$ cat src/rtl/addmulor_pkg.sv
// Shared constants and types for the ((d + a) * b) | c pipeline and its
// issue/drain companions.
package addmulor_pkg;

  localparam int ADDMULOR_WIDTH   = 9;
  localparam int ADDMULOR_LATENCY = 3;

  typedef logic [ADDMULOR_WIDTH-1:0] addmulor_data_t;

  // Width of a counter that must hold every value 0..depth inclusive.
  function automatic int addmulor_cnt_w(input int depth);
    return $clog2(depth + 1);
  endfunction

  // Pointer width; a one-entry store still needs a one-bit pointer.
  function automatic int addmulor_ptr_w(input int depth);
    return (depth > 1) ? $clog2(depth) : 1;
  endfunction

endpackage

$ cat src/rtl/addmulor_result_fifo.sv
// Registered, in-order result store. Head is visible the cycle after the push
// edge; pointers wrap modulo DEPTH so DEPTH need not be a power of two.
module addmulor_result_fifo
  import addmulor_pkg::*;
#(
  parameter int DEPTH = 4,
  parameter int WIDTH = ADDMULOR_WIDTH
) (
  input  logic                             clk,
  input  logic                             rst_n,
  input  logic                             push,
  input  logic [WIDTH-1:0]                 push_data,
  input  logic                             pop,
  output logic [WIDTH-1:0]                 head_data,
  output logic                             empty,
  output logic [addmulor_cnt_w(DEPTH)-1:0] count
);

  localparam int PW = addmulor_ptr_w(DEPTH);
  localparam int CW = addmulor_cnt_w(DEPTH);

  logic [WIDTH-1:0] mem [DEPTH];
  logic [PW-1:0]    wr_ptr;
  logic [PW-1:0]    rd_ptr;
  logic [CW-1:0]    count_q;
  logic             full;
  logic             do_push;
  logic             do_pop;

  function automatic logic [PW-1:0] ptr_inc(input logic [PW-1:0] p);
    if (p == PW'(DEPTH - 1)) begin
      return {PW{1'b0}};
    end else begin
      return p + PW'(1);
    end
  endfunction

  assign full    = (count_q == CW'(DEPTH));
  assign empty   = (count_q == {CW{1'b0}});
  assign do_pop  = pop && !empty;
  // When full, a same-cycle pop frees the slot the push lands in.
  assign do_push = push && (!full || do_pop);

  always_ff @(posedge clk or negedge rst_n) begin
    if (!rst_n) begin
      for (int i = 0; i < DEPTH; i++) begin
        mem[i] <= {WIDTH{1'b0}};
      end
    end else if (do_push) begin
      mem[wr_ptr] <= push_data;
    end
  end

  always_ff @(posedge clk or negedge rst_n) begin
    if (!rst_n) begin
      wr_ptr  <= {PW{1'b0}};
      rd_ptr  <= {PW{1'b0}};
      count_q <= {CW{1'b0}};
    end else begin
      if (do_push) begin
        wr_ptr <= ptr_inc(wr_ptr);
      end
      if (do_pop) begin
        rd_ptr <= ptr_inc(rd_ptr);
      end
      case ({do_push, do_pop})
        2'b10:   count_q <= count_q + CW'(1);
        2'b01:   count_q <= count_q - CW'(1);
        default: count_q <= count_q;
      endcase
    end
  end

  assign head_data = mem[rd_ptr];
  assign count     = count_q;

endmodule

$ cat src/rtl/addmulor_result_drain.sv
// Credit-based drain for the fixed-latency addmulor pipeline: tracks in-flight
// validity, captures results into a FIFO and presents them on valid/ready.
module addmulor_result_drain
  import addmulor_pkg::*;
#(
  parameter int WIDTH   = ADDMULOR_WIDTH,
  parameter int LATENCY = ADDMULOR_LATENCY,
  parameter int DEPTH   = 4
) (
  input  logic                             clk,
  input  logic                             rst_n,
  input  logic                             issue_valid,
  output logic                             issue_ready,
  input  logic [WIDTH-1:0]                 pipe_out,
  output logic                             m_valid,
  input  logic                             m_ready,
  output logic [WIDTH-1:0]                 m_data,
  output logic [addmulor_cnt_w(DEPTH)-1:0] outstanding,
  output logic                             overflow_err
);

  localparam int CW = addmulor_cnt_w(DEPTH);

  logic [LATENCY-1:0] vld;
  logic               fire;
  logic               pop;
  logic               push;
  logic               fifo_empty;
  logic               fifo_full;
  logic [CW-1:0]      fifo_count;
  logic [CW-1:0]      outstanding_nxt;

  assign fire = issue_valid && issue_ready;
  assign pop  = m_valid && m_ready;
  assign push = vld[LATENCY-1];

  // The last vld stage lines up with the cycle pipe_out carries the result.
  generate
    if (LATENCY == 1) begin : g_vld_single
      always_ff @(posedge clk or negedge rst_n) begin
        if (!rst_n) begin
          vld <= 1'b0;
        end else begin
          vld <= fire;
        end
      end
    end else begin : g_vld_shift
      always_ff @(posedge clk or negedge rst_n) begin
        if (!rst_n) begin
          vld <= {LATENCY{1'b0}};
        end else begin
          vld <= {vld[LATENCY-2:0], fire};
        end
      end
    end
  endgenerate

  always_comb begin
    outstanding_nxt = outstanding;
    if (fire && !pop) begin
      outstanding_nxt = outstanding + CW'(1);
    end else if (pop && !fire) begin
      outstanding_nxt = outstanding - CW'(1);
    end else begin
      outstanding_nxt = outstanding;
    end
  end

  // issue_ready is a flop so it has no path from issue_valid or m_ready.
  always_ff @(posedge clk or negedge rst_n) begin
    if (!rst_n) begin
      outstanding <= {CW{1'b0}};
      issue_ready <= (DEPTH >= 1);
    end else begin
      outstanding <= outstanding_nxt;
      issue_ready <= (outstanding_nxt < CW'(DEPTH));
    end
  end

  assign fifo_full = (fifo_count == CW'(DEPTH));

  always_ff @(posedge clk or negedge rst_n) begin
    if (!rst_n) begin
      overflow_err <= 1'b0;
    end else if (push && fifo_full && !pop) begin
      overflow_err <= 1'b1;
    end else begin
      overflow_err <= overflow_err;
    end
  end

  addmulor_result_fifo #(
    .DEPTH (DEPTH),
    .WIDTH (WIDTH)
  ) u_fifo (
    .clk       (clk),
    .rst_n     (rst_n),
    .push      (push),
    .push_data (pipe_out),
    .pop       (pop),
    .head_data (m_data),
    .empty     (fifo_empty),
    .count     (fifo_count)
  );

  assign m_valid = !fifo_empty;

endmodule

$ cat config.mk
export PLATFORM = asap7
export DESIGN_NAME = addmulor_result_drain
export DESIGN_NICKNAME = d
export VERILOG_FILES = /design/src/rtl/addmulor_pkg.sv /design/src/rtl/addmulor_result_fifo.sv /design/src/rtl/addmulor_result_drain.sv
export SDC_FILE = /design/constraint.sdc
export NUM_CORES = 1
export LEC_CHECK = 0
export ABC_AREA = 1
export ABC_CLOCK_PERIOD_IN_PS = 485
export BUFFER_PORTS_ARGS = -buffer_cell BUFx2_ASAP7_75t_R
export CAP_MARGIN = 20
export CORE_ASPECT_RATIO = 0.9
export CORE_MARGIN = 2
export CORE_UTILIZATION = 64
export CORNER = BC
export CTS_CLUSTER_DIAMETER = 15
export DETAILED_ROUTE_END_ITERATION = 6
export PLACE_DENSITY = 0.95
export SYNTH_ARGS = -nofsm -noshare
export SYNTH_HDL_FRONTEND = slang
export SYNTH_SLANG_ARGS = --single-unit
$ cat constraint.sdc
# times in ps, capacitances in fF
create_clock -name clk -period 485 [get_ports clk]
set_clock_uncertainty 5 [all_clocks]
set_input_delay 72.75 -clock clk [delete_from_list [all_inputs] [get_ports clk]]
set_output_delay 72.75 -clock clk [all_outputs]
set_load 0.5 [all_outputs]
# Yosys cells after proc, flatten, opt, wreduce, memory -nomap -nowiden
# Cells that the tools add are included.
[word_totals]
output_inout_bits = 15
register_bits = 51
[classes]
n_bitwise = 2
n_addsub = 6
n_eq_ne = 5
magnitude_cmp = 4
reduce_logical = 16
muxes = 11
[ops]
columns = ["op", "count"]
rows = [
  ["36-bit bitwise mux", 1],
  ["9-bit 2-to-1 mux", 3],
  ["9-bit binary-select mux with 2-bit select", 1],
  ["9-bit demux with 2-bit select", 1],
  ["1-bit logical AND", 9],
  ["3-bit by 1-bit adder with 3-bit output (second input constant)", 2],
  ["2-bit == test (second input constant)", 3],
  ["3-bit >= comparator (second input constant)", 2],
  ["3-bit 2-to-1 mux", 2],
  ["2-bit inverter with 3-bit output", 2],
  ["3-bit case mux with 2 select lines", 1],
  ["3-bit by 1-bit subtractor with 3-bit output (second input constant)", 2],
  ["2-bit by 1-bit adder with 2-bit output (second input constant)", 2],
  ["1-bit logical NOT", 4],
  ["2-bit 2-to-1 mux", 2],
  ["3-bit == test (second input constant)", 1],
  ["3-bit logical NOT", 1],
  ["3-bit by 1-bit less-than comparator with 1-bit output (second input constant)", 1],
  ["3-bit less-than comparator (second input constant)", 1],
  ["2-bit by 1-bit == test with 1-bit output (second input constant)", 1],
  ["2-bit nonzero test", 1],
  ["1-bit logical OR", 1],
]

# Longest topological paths before layout
# Gate-level depths: netlist of the first run.
[logic_depth]
depth_word = 8
mapped_depth = 7

# By module
# A second synthesis of the first run with hierarchy kept.
[unflattened]
hier_cells = 307
area_unflattened_um2 = 43.405
[modules_own_cells]
columns = ["module", "cells_each", "area_each_um2", "n_inst"]
rows = [
  ["addmulor_result_fifo", 251, 35.561, 1],
  ["addmulor_result_drain", 56, 7.844, 1],
]

# Least setup slack after synthesis of the first run
# Ideal clock, no wire load.
[synth_timing]
path_kind = "register to output"
start = "register u_fifo.rd_ptr[0]"
end = "output port m_data[7]"
required_time_ps = 407.2
path_buffers = 1
path_stages_with_launch = 6
path_slack_ps = 277.0
t_arrival_ps = 130.3
path_cell_list = "DFFASRHQNx1 > INVx1 > BUFx2 > AO21x1 > AO21x1 > NAND2x1"
[synth_via]
elab_chain_cells = 4
[synth_lines]
columns = ["item", "line", "rtl"]
rows = [
  ["from (decl)", "addmulor_result_fifo.sv:24", "logic [PW-1:0] rd_ptr;"],
  ["from (signal assigned)", "addmulor_result_fifo.sv:57", "rd_ptr <= {PW{1'b0}};"],
  ["from (signal assigned)", "addmulor_result_fifo.sv:64", "rd_ptr <= ptr_inc(rd_ptr);"],
  ["2-bit inverter with 3-bit output (implied by the code)", "addmulor_result_fifo.sv:74", "assign head_data = mem[rd_ptr];"],
  ["9-bit binary-select mux with 2-bit select", "addmulor_result_fifo.sv:74", ""],
  ["9-bit 2-to-1 mux (implied by the code) (2 in a row)", "addmulor_result_fifo.sv:74", ""],
  ["to (decl)", "addmulor_result_drain.sv:17", "output logic [WIDTH-1:0] m_data,"],
]
# Every way passes these cells. The select of a mux whose other input is x is not followed.

# Worst setup path after layout of the first run
[layout_timing]
start = "register u_fifo.rd_ptr[0]"
end = "output port m_data[6]"
# The elaborated chain is that of the path after synthesis.

==> results.yml, run 1 <==
status:
  status: "finished, final reports clean"
final_layout:
  final_cell_mix: "52 x NAND2x1, 51 x DFFASRHQNx1, 51 x TIEHIx1"
  diodes: 0
  drive_above_1_share_pct: 17.5
  nets: 329
  area_delta_synth_final_pct: 12.3
  fill_cells: 275
  final_common_cell: "NAND2x1"
global_route:
  grt_max_degree: 52
  grt_pass1_wl_um: 1040
  grt_usage_pct: 5.81
  grt_overflow_total: 0
  grt_pass1_vias: 2114
sta:
  post-route-period-util_pct: 72.2
  timing_hold_violations_final: 0
  fmax_mhz: 2860
  slew_headroom_pct: 44.4
  worst_slack_ps: 135
  layout_min_cycle_time_ps: 350
  rsz0062_at_grt: "false"
  hold_slack_ps: 26.7
  drv_slew: 0
  fin_tns_setup_ps: 0
  finalSetupViolations: 0
  worst_pin_slew_ps: 178
drt:
  vias: 2336
  drt_wl_total_um: 633
  drt-pass1-iter-count: 4
  drtIter0Drc: 91
  drc_errors: 0
  ant_nets: 0
  wire_per_inst_um: 1.72
  viasPerCell: 6.37
cts:
  cts-root-buf: "BUFx2"
  cts.sinks: 51
  cts.clk_slew.worst_paths_ps: 29
  clk_latency_ps: 41
  cts.htree.levels: 2
  cts_resized: 0
  postCtsSetupBuffers: 0
  cts.path.max_buffers: 2
  cts_inserted_buffers: 5
  cts_tree: "done"
  postCtsHoldBufs: 0
setup_path:
  endpoint_kind: "output port"
  cp_common_cell: "AO21x1"
  path_cells: "INVx1 > AO21x1 > AO21x1 > NAND2x1 > BUFx2"
  r2r_start: "u_fifo.count[0]$_DFFE_PN0P_"
  start_kind: "flop"
  ff2ff_path_depth: 5
  crit_fanout: 21
  arrival_ps: 272
  r2r_slack_ps: 249
  cpMaxStageDelayCell: "DFFASRHQNx1"
  reg2reg_to: "u_fifo.mem[11]$_DFFE_PN0P_"
  critPathRequiredTime_ps: 407
  cpPeakStageDelay_ps: 93
  crit_type: "flop to output port"
pwr:
  peakVddDrop_uv: 4090
  leakagePower_nw: 19.1
  power_density_mw_per_mm2: 18500
placement:
  gp_congestion: 0.567
  dpl.hpwl_um: 472
  preCtsSetupSlack_ps: 184
  place.port_buffers: 27
synthesis:
  ys_ff_latch: 51
  synthTopCellsByArea: "DFFASRHQNx1 50%, OAI21x1 12%, NAND2x1 12%"
  ys_types: 23
  ys_seq_area_share_pct: 50.4
  ys.flop_type: "DFFASRHQNx1"
  avgSynthCellArea_um2: 0.159
  synthArstFlopShare_pct: 100
  synth_top_cell_by_area: "DFFASRHQNx1"
  synth_top_cell_area_share_pct: 50.4
  ys.warnings.count: 1
  mappedNetlistArea_um2: 38.4
  syn_inst: 242
floorplanning:
  initial_core_util_pct: 67.5
  core-area_um2: 56.9
  dieArea_um2: 138
  ios: 28
  row_count: 26
  die_w_um: 12.2
  die_h_um: 11.3
min_path:
  min_path_cells: 1
  hold_class: "flop to flop"
  holdPathEnd: "vld[2]$_DFF_PN0_"
  hp-start: "vld[1]$_DFF_PN0_"
run:
  max_cap_viol_count: 0
## critical path: cells and delay by family (launching register included)
kind / cells / cell delay (ps)
simple gates: 1 / 9
compound gates: 2 / 48
buf+inv: 2 / 78
flops: 1 / 93
## worst max-delay path by stage
stage          cells after the start  slack [ps]                         start         to
6_report                           5         135  u_fifo.rd_ptr[0]$_DFFE_PN0P_  m_data[6]
3_5_place_dp                       5         184  u_fifo.rd_ptr[0]$_DFFE_PN0P_  m_data[6]
3_3_place_gp                       5         187  u_fifo.rd_ptr[0]$_DFFE_PN0P_  m_data[5]
5_1_grt                            5         123  u_fifo.rd_ptr[0]$_DFFE_PN0P_  m_data[6]
4_1_cts                            5         135  u_fifo.rd_ptr[0]$_DFFE_PN0P_  m_data[7]
2_1_floorplan                      5         277  u_fifo.rd_ptr[0]$_DFFE_PN0P_  m_data[7]
## per-stage QoR
step	util [%]	cells	cell area, um2	total power [mW]
2_1_floorplan	-	292	40.6	0.675
3_3_place_gp	75.0	361	42.7	0.732
3_5_place_dp	75.0	361	42.7	0.742
4_1_cts	75.8	367	43.1	0.800
5_1_grt	75.8	367	43.1	0.826
6_report	75.8	367	43.1	0.796
## report_power, final
part           switching (mW)  internal [mW]  leakage, nW  total [mW]
logic                   0.182          0.196         12.9       0.378
registers              0.0827          0.273         5.93       0.356
clock network          0.0457         0.0167        0.261      0.0624
total                   0.310          0.486         19.1       0.796
## final cells by class
class | count | area [um2] | area share (%)
tie | 51 | 2.23 | 5.18
tap | 52 | 1.52 | 3.52
timing repair buffer | 27 | 1.97 | 4.57
multi-input combinational | 165 | 17.0 | 39.3
inverter | 15 | 0.656 | 1.52
clock buffer | 6 | 0.437 | 1.01
sequential | 51 | 19.3 | 44.9
## Yosys cell counts (2+ instances only)
cell type	instances
AND2x2	3
AND3x1	3
AO21x1	39
BUFx12f	2
BUFx2	4
BUFx6f	4
DFFASRHQNx1	51
INVx1	15
NAND2x1	52
NAND2x2	3
NOR2x1	5
NOR2x2	3
OAI21x1	40
XOR2x2	9
## sequential cells by signal (all words and copies together) (netlist names)
name / flops
u_fifo.mem: 36
u_fifo.rd_ptr: 2
outstanding: 3
issue_ready: 1
u_fifo.wr_ptr: 2
overflow_err: 1
vld: 3
u_fifo.count: 3
## cell families after synthesis
kind of cell              Yosys count  share of synthesized area [%]
AOI/OAI and AO/OA                  82                           22.2
and+or+nand+nor                    73                           17.8
other                               1                          0.114
buffers and inverters              25                           5.36
DFF                                51                           50.4
xor gates and xnor gates           10                           4.18
## routing by layer
| metal | share of wire (%) | vias up | wire, um | GRT usage [%] |
|---|---|---|---|---|
| M7 | 0 | - | 0 | 0 |
| M2 | 32 | 1261 | 204 | 12.3 |
| M1 | - | 883 | - | - |
| M6 | 0 | 0 | 0 | 0 |
| M5 | 3.9 | 0 | 25 | 1.71 |
| M3 | 51 | 163 | 324 | 11.8 |
| M4 | 12 | 29 | 79 | 2.44 |
Power figures use the tool's default switching activity.
==> run 2, diff against run 1 <==
Settings changed: ABC_CLOCK_PERIOD_IN_PS 485 to 300, CORE_UTILIZATION 64 to 53, PLACE_DENSITY 0.95 to 0.85.
Clock period 485 ps to 300 ps, I/O delays scaled along.
==> results.yml, run 2 (same netlist as run 1, synthesis figures left out) <==
global_route:
  grt_usage_pct: 5.07
  grt_pass1_vias: 2176
  grt_overflow_total: 0
  grt_pass1_wl_um: 1050
  grt_max_degree: 52
floorplanning:
  die_w_um: 13.0
  initial_core_util_pct: 55.0
  row_count: 29
  dieArea_um2: 157
  ios: 28
  die_h_um: 12.1
  core-area_um2: 69.8
sta:
  finalSetupViolations: 0
  post-route-period-util_pct: 89.1
  timing_hold_violations_final: 0
  rsz0062_at_grt: "false"
  worst_pin_slew_ps: 181
  drv_slew: 0
  hold_slack_ps: 11.4
  layout_min_cycle_time_ps: 267
  fin_tns_setup_ps: 0
  fmax_mhz: 3740
  slew_headroom_pct: 43.6
pwr:
  p_sw_mw: 0.504
  comb_power_share_pct: 48.7
  leakagePower_nw: 19.4
  power_density_mw_per_mm2: 29700
  p_sw_share_pct: 38.9
  p_seq_share_pct: 43.0
  peakVddDrop_uv: 6070
  clockPowerShare_pct: 8.2
  p_int_mw: 0.791
  p_total_mw: 1.30
cts:
  cts.path.max_buffers: 2
  cts.htree.levels: 2
  cts_tree: "done"
  postCtsHoldBufs: 0
  cts.clk_slew.worst_paths_ps: 33
  clk_latency_ps: 42
  cts_resized: 0
  postCtsSetupBuffers: 0
  cts-root-buf: "BUFx2"
  cts_inserted_buffers: 5
  cts.sinks: 51
final_layout:
  final_common_cell: "NAND2x1"
  area_delta_synth_final_pct: 13.6
  drive_above_1_share_pct: 18.5
  largest_reg_flops: 36
  diodes: 0
  nets: 332
  top_register: "u_fifo.mem"
  final_cell_mix: "52 x NAND2x1, 51 x DFFASRHQNx1, 51 x TIEHIx1"
  final_core_util_pct: 62.5
setup_path:
  crit_fanout: 10
  crit_type: "flop to output port"
  cp_common_cell: "AO21x1"
  ff2ff_path_depth: 5
  cp_top_family: "flip-flops"
  critPathRequiredTime_ps: 250
  path_cells: "INVx1 > AO21x1 > AO21x1 > NAND2x1 > BUFx2"
  start_kind: "flop"
  r2r_start: "u_fifo.count[0]$_DFFE_PN0P_"
  path_buf_inv: 2
  reg2reg_to: "u_fifo.mem[31]$_DFFE_PN0P_"
  arrival_ps: 217
  r2r_slack_ps: 73
  cpMaxStageDelayCell: "DFFASRHQNx1"
  endpoint_kind: "output port"
  cpPeakStageDelay_ps: 70
drt:
  drtIter0Drc: 79
  drc_errors: 0
  ant_nets: 0
  vias: 2353
  wire_per_inst_um: 1.63
  drt_wl_total_um: 615
  viasPerCell: 6.24
  drt-pass1-iter-count: 4
min_path:
  holdPathEnd: "vld[0]$_DFF_PN0_"
  hp-start: "issue_valid"
  min_path_cells: 2
  hold_class: "input port to flop"
run:
  max_cap_viol_count: 0
placement:
  place.port_buffers: 27
  gp_congestion: 0.542
  dpl.hpwl_um: 448
status:
  status: "finished, final reports clean"
## run 2: layer usage
metal / vias to the layer above / GRT usage [%] / wire (um)
M7: - / 0 / 0
M6: 0 / 0 / 0
M5: 0 / 2.00 / 29
M4: 24 / 1.69 / 61
M3: 129 / 9.70 / 301
M2: 1310 / 11.5 / 222
M1: 890 / - / -
## run 2: power groups by stage
stage	logic (mW)	registers, mW	clock network, mW
3_3_place_gp	0.627	0.564	0
5_1_grt	0.671	0.567	0.116
6_report	0.631	0.557	0.107
4_1_cts	0.638	0.558	0.109
3_5_place_dp	0.636	0.567	0
2_1_floorplan	0.544	0.547	0
## run 2: metrics by stage
stage               cell area (um2)  cells  setup slack (ps)
floorplan                      40.6    292               114
global placement               43.1    370              81.2
detailed placement             43.1    370              80.9
CTS                            43.6    377              30.7
global route                   43.6    377              18.7
finish                         43.6    377              32.7
## run 2: final cells by class
type,count,area (um2)
Inverter,15,0.656
Fill cell,380,26.2
Tap cell,58,1.69
Multi-Input combinational cell,165,17.0
Timing Repair Buffer,30,2.23
Tie cell,51,2.23
Clock inverter,1,0.0729
Sequential cell,51,19.3
Clock buffer,6,0.437
## run 2: worst max-delay path by stage
stage	from	endpoint	slack, ps	cells past startpoint
2_1_floorplan	u_fifo.count[0]$_DFFE_PN0P_	u_fifo.mem[17]$_DFFE_PN0P_	114	7
3_3_place_gp	u_fifo.rd_ptr[1]$_DFFE_PN0P_	m_data[4]	81	5
3_5_place_dp	u_fifo.count[0]$_DFFE_PN0P_	u_fifo.mem[33]$_DFFE_PN0P_	81	5
4_1_cts	u_fifo.rd_ptr[1]$_DFFE_PN0P_	m_data[0]	31	5
5_1_grt	u_fifo.rd_ptr[1]$_DFFE_PN0P_	m_data[0]	19	5
6_report	u_fifo.rd_ptr[1]$_DFFE_PN0P_	m_data[4]	33	5
## run 2: worst register-to-register path: cells and delay by family (launching register included)
kind                   cells  stage delay, ps
buffers and inverters      1              35
AND/OR/NAND/NOR            2              95
flip-flops                 1              57
AO/OA/AOI/OAI              2              30
==> run 3, diff against run 2 <==
Settings changed: BUFFER_PORTS_ARGS -buffer_cell BUFx2_ASAP7_75t_R to -buffer_cell BUFx4_ASAP7_75t_R, PLACE_DENSITY 0.85 to 0.89.
==> results.yml, run 3 (same netlist as run 1, synthesis figures left out) <==
floorplanning:
  ios: 28
  die_h_um: 12.1
  core-area_um2: 69.8
  initial_core_util_pct: 55.0
  row_count: 29
  die_w_um: 13.0
  dieArea_um2: 157
final_layout:
  nets: 332
  largest_reg_flops: 36
  top_register: "u_fifo.mem"
  area_delta_synth_final_pct: 16.4
  final_cell_mix: "52 x NAND2x1, 51 x DFFASRHQNx1, 51 x TIEHIx1"
  final_cells: 378
  drive_above_1_share_pct: 18.8
  diodes: 0
  final_common_cell: "NAND2x1"
setup_path:
  cp_top_family: "flip-flops"
  crit_type: "flop to output port"
  r2r_slack_ps: 78
  cp_common_cell: "AO21x1"
  path_cells: "INVx1 > AO21x1 > AO21x1 > NAND2x1 > BUFx4"
  start_kind: "flop"
  crit_fanout: 10
  endpoint_kind: "output port"
  cpMaxStageDelayCell: "DFFASRHQNx1"
  critPathRequiredTime_ps: 250
  arrival_ps: 220
  path_buf_inv: 2
  cpPeakStageDelay_ps: 68
placement:
  place_inst: 370
  gp_congestion: 0.537
  dpl.hpwl_um: 457
  place.port_buffers: 27
drt:
  ant_nets: 0
  vias: 2292
  viasPerCell: 6.06
  drc_errors: 0
  drt_wl_total_um: 610
  wire_per_inst_um: 1.61
  drt-pass1-iter-count: 4
  drtIter0Drc: 61
sta:
  hold_slack_ps: 1.91
  timing_hold_violations_final: 0
  drv_slew: 0
  rsz0062_at_grt: "false"
  slew_headroom_pct: 62.6
  post-route-period-util_pct: 89.9
  fin_tns_setup_ps: 0
  worst_pin_slew_ps: 120
  fmax_mhz: 3710
  layout_min_cycle_time_ps: 270
  finalSetupViolations: 0
cts:
  cts.clk_slew.worst_paths_ps: 34
  clk_latency_ps: 42
  cts.sinks: 51
  cts_inserted_buffers: 5
  cts_tree: "done"
  postCtsHoldBufs: 0
  cts_resized: 0
  cts.path.max_buffers: 2
  cts-root-buf: "BUFx2"
  postCtsSetupBuffers: 0
  cts.htree.levels: 2
global_route:
  grt_max_degree: 52
  grt_usage_pct: 5.04
  grt_pass1_vias: 2093
  grt_overflow_total: 0
  grt_pass1_wl_um: 1040
pwr:
  peakVddDrop_uv: 6810
  leakagePower_nw: 20.6
  power_density_mw_per_mm2: 30400
run:
  max_cap_viol_count: 0
status:
  status: "finished, final reports clean"
min_path:
  hold_class: "input port to asynchronous set/reset pin"
==> run 3: through the flow <==
| stage | power (mW) | utilization (%) | setup slack [ps] | instance area, um2 |
|---|---|---|---|---|
| after floorplan | 1.09 | - | 114 | 40.6 |
| after global placement | 1.23 | 63.0 | 82.9 | 43.9 |
| after detailed placement | 1.24 | 63.0 | 80.0 | 43.9 |
| after CTS | 1.37 | 64.1 | 28.1 | 44.7 |
| after global routing | 1.42 | 64.1 | 18.2 | 44.7 |
| final | 1.36 | 64.1 | 30.3 | 44.7 |
==> run 3: final cells by class <==
type | count | area [um2]
Timing Repair Buffer | 30 | 3.08
Sequential cell | 51 | 19.3
Fill cell | 349 | 25.1
Clock buffer | 7 | 0.671
Inverter | 15 | 0.656
Multi-Input combinational cell | 165 | 17.0
Clock inverter | 1 | 0.0875
Tie cell | 51 | 2.23
Tap cell | 58 | 1.69
==> run 3: power breakdown <==
part	leakage (nW)	switching, mW	internal [mW]
clock	0.554	0.0819	0.0521
sequential	5.93	0.116	0.442
combinational	14.2	0.308	0.361
total	20.6	0.506	0.855
==> run 3: routing by layer <==
layer	global-route usage (%)	routed length [um]	vias up
M4	1.66	56	21
M7	0	0	-
M6	0	0	0
M2	11.2	220	1263
M5	1.82	24	0
M3	9.94	308	117
M1	-	-	891
==> run 3: worst reg2reg max path: stages (launching register included) <==
cell         delay [ps]
DFFASRHQNx1          58
AND2x4               24
AOI21x1              22
AND3x1               53
BUFx6f               28
NAND2x1              13
OAI21x1               7
==> run 3: worst paths after layout <==
path | startpoint | to | cells after the start
worst max register to register | u_fifo.count[0]$_DFFE_PN0P_ | u_fifo.mem[35]$_DFFE_PN0P_ | 6
worst max-delay path | u_fifo.rd_ptr[1]$_DFFE_PN0P_ | m_data[3] | 5
worst min-delay path | rst_n | u_fifo.mem[34]$_DFFE_PN0P_ | 1
worst min register to register | vld[1]$_DFF_PN0_ | vld[2]$_DFF_PN0_ | 1
max in group asynchronous | rst_n | issue_ready$_DFF_PN1_ | 1
min in group clk | issue_valid | vld[0]$_DFF_PN0_ | 2
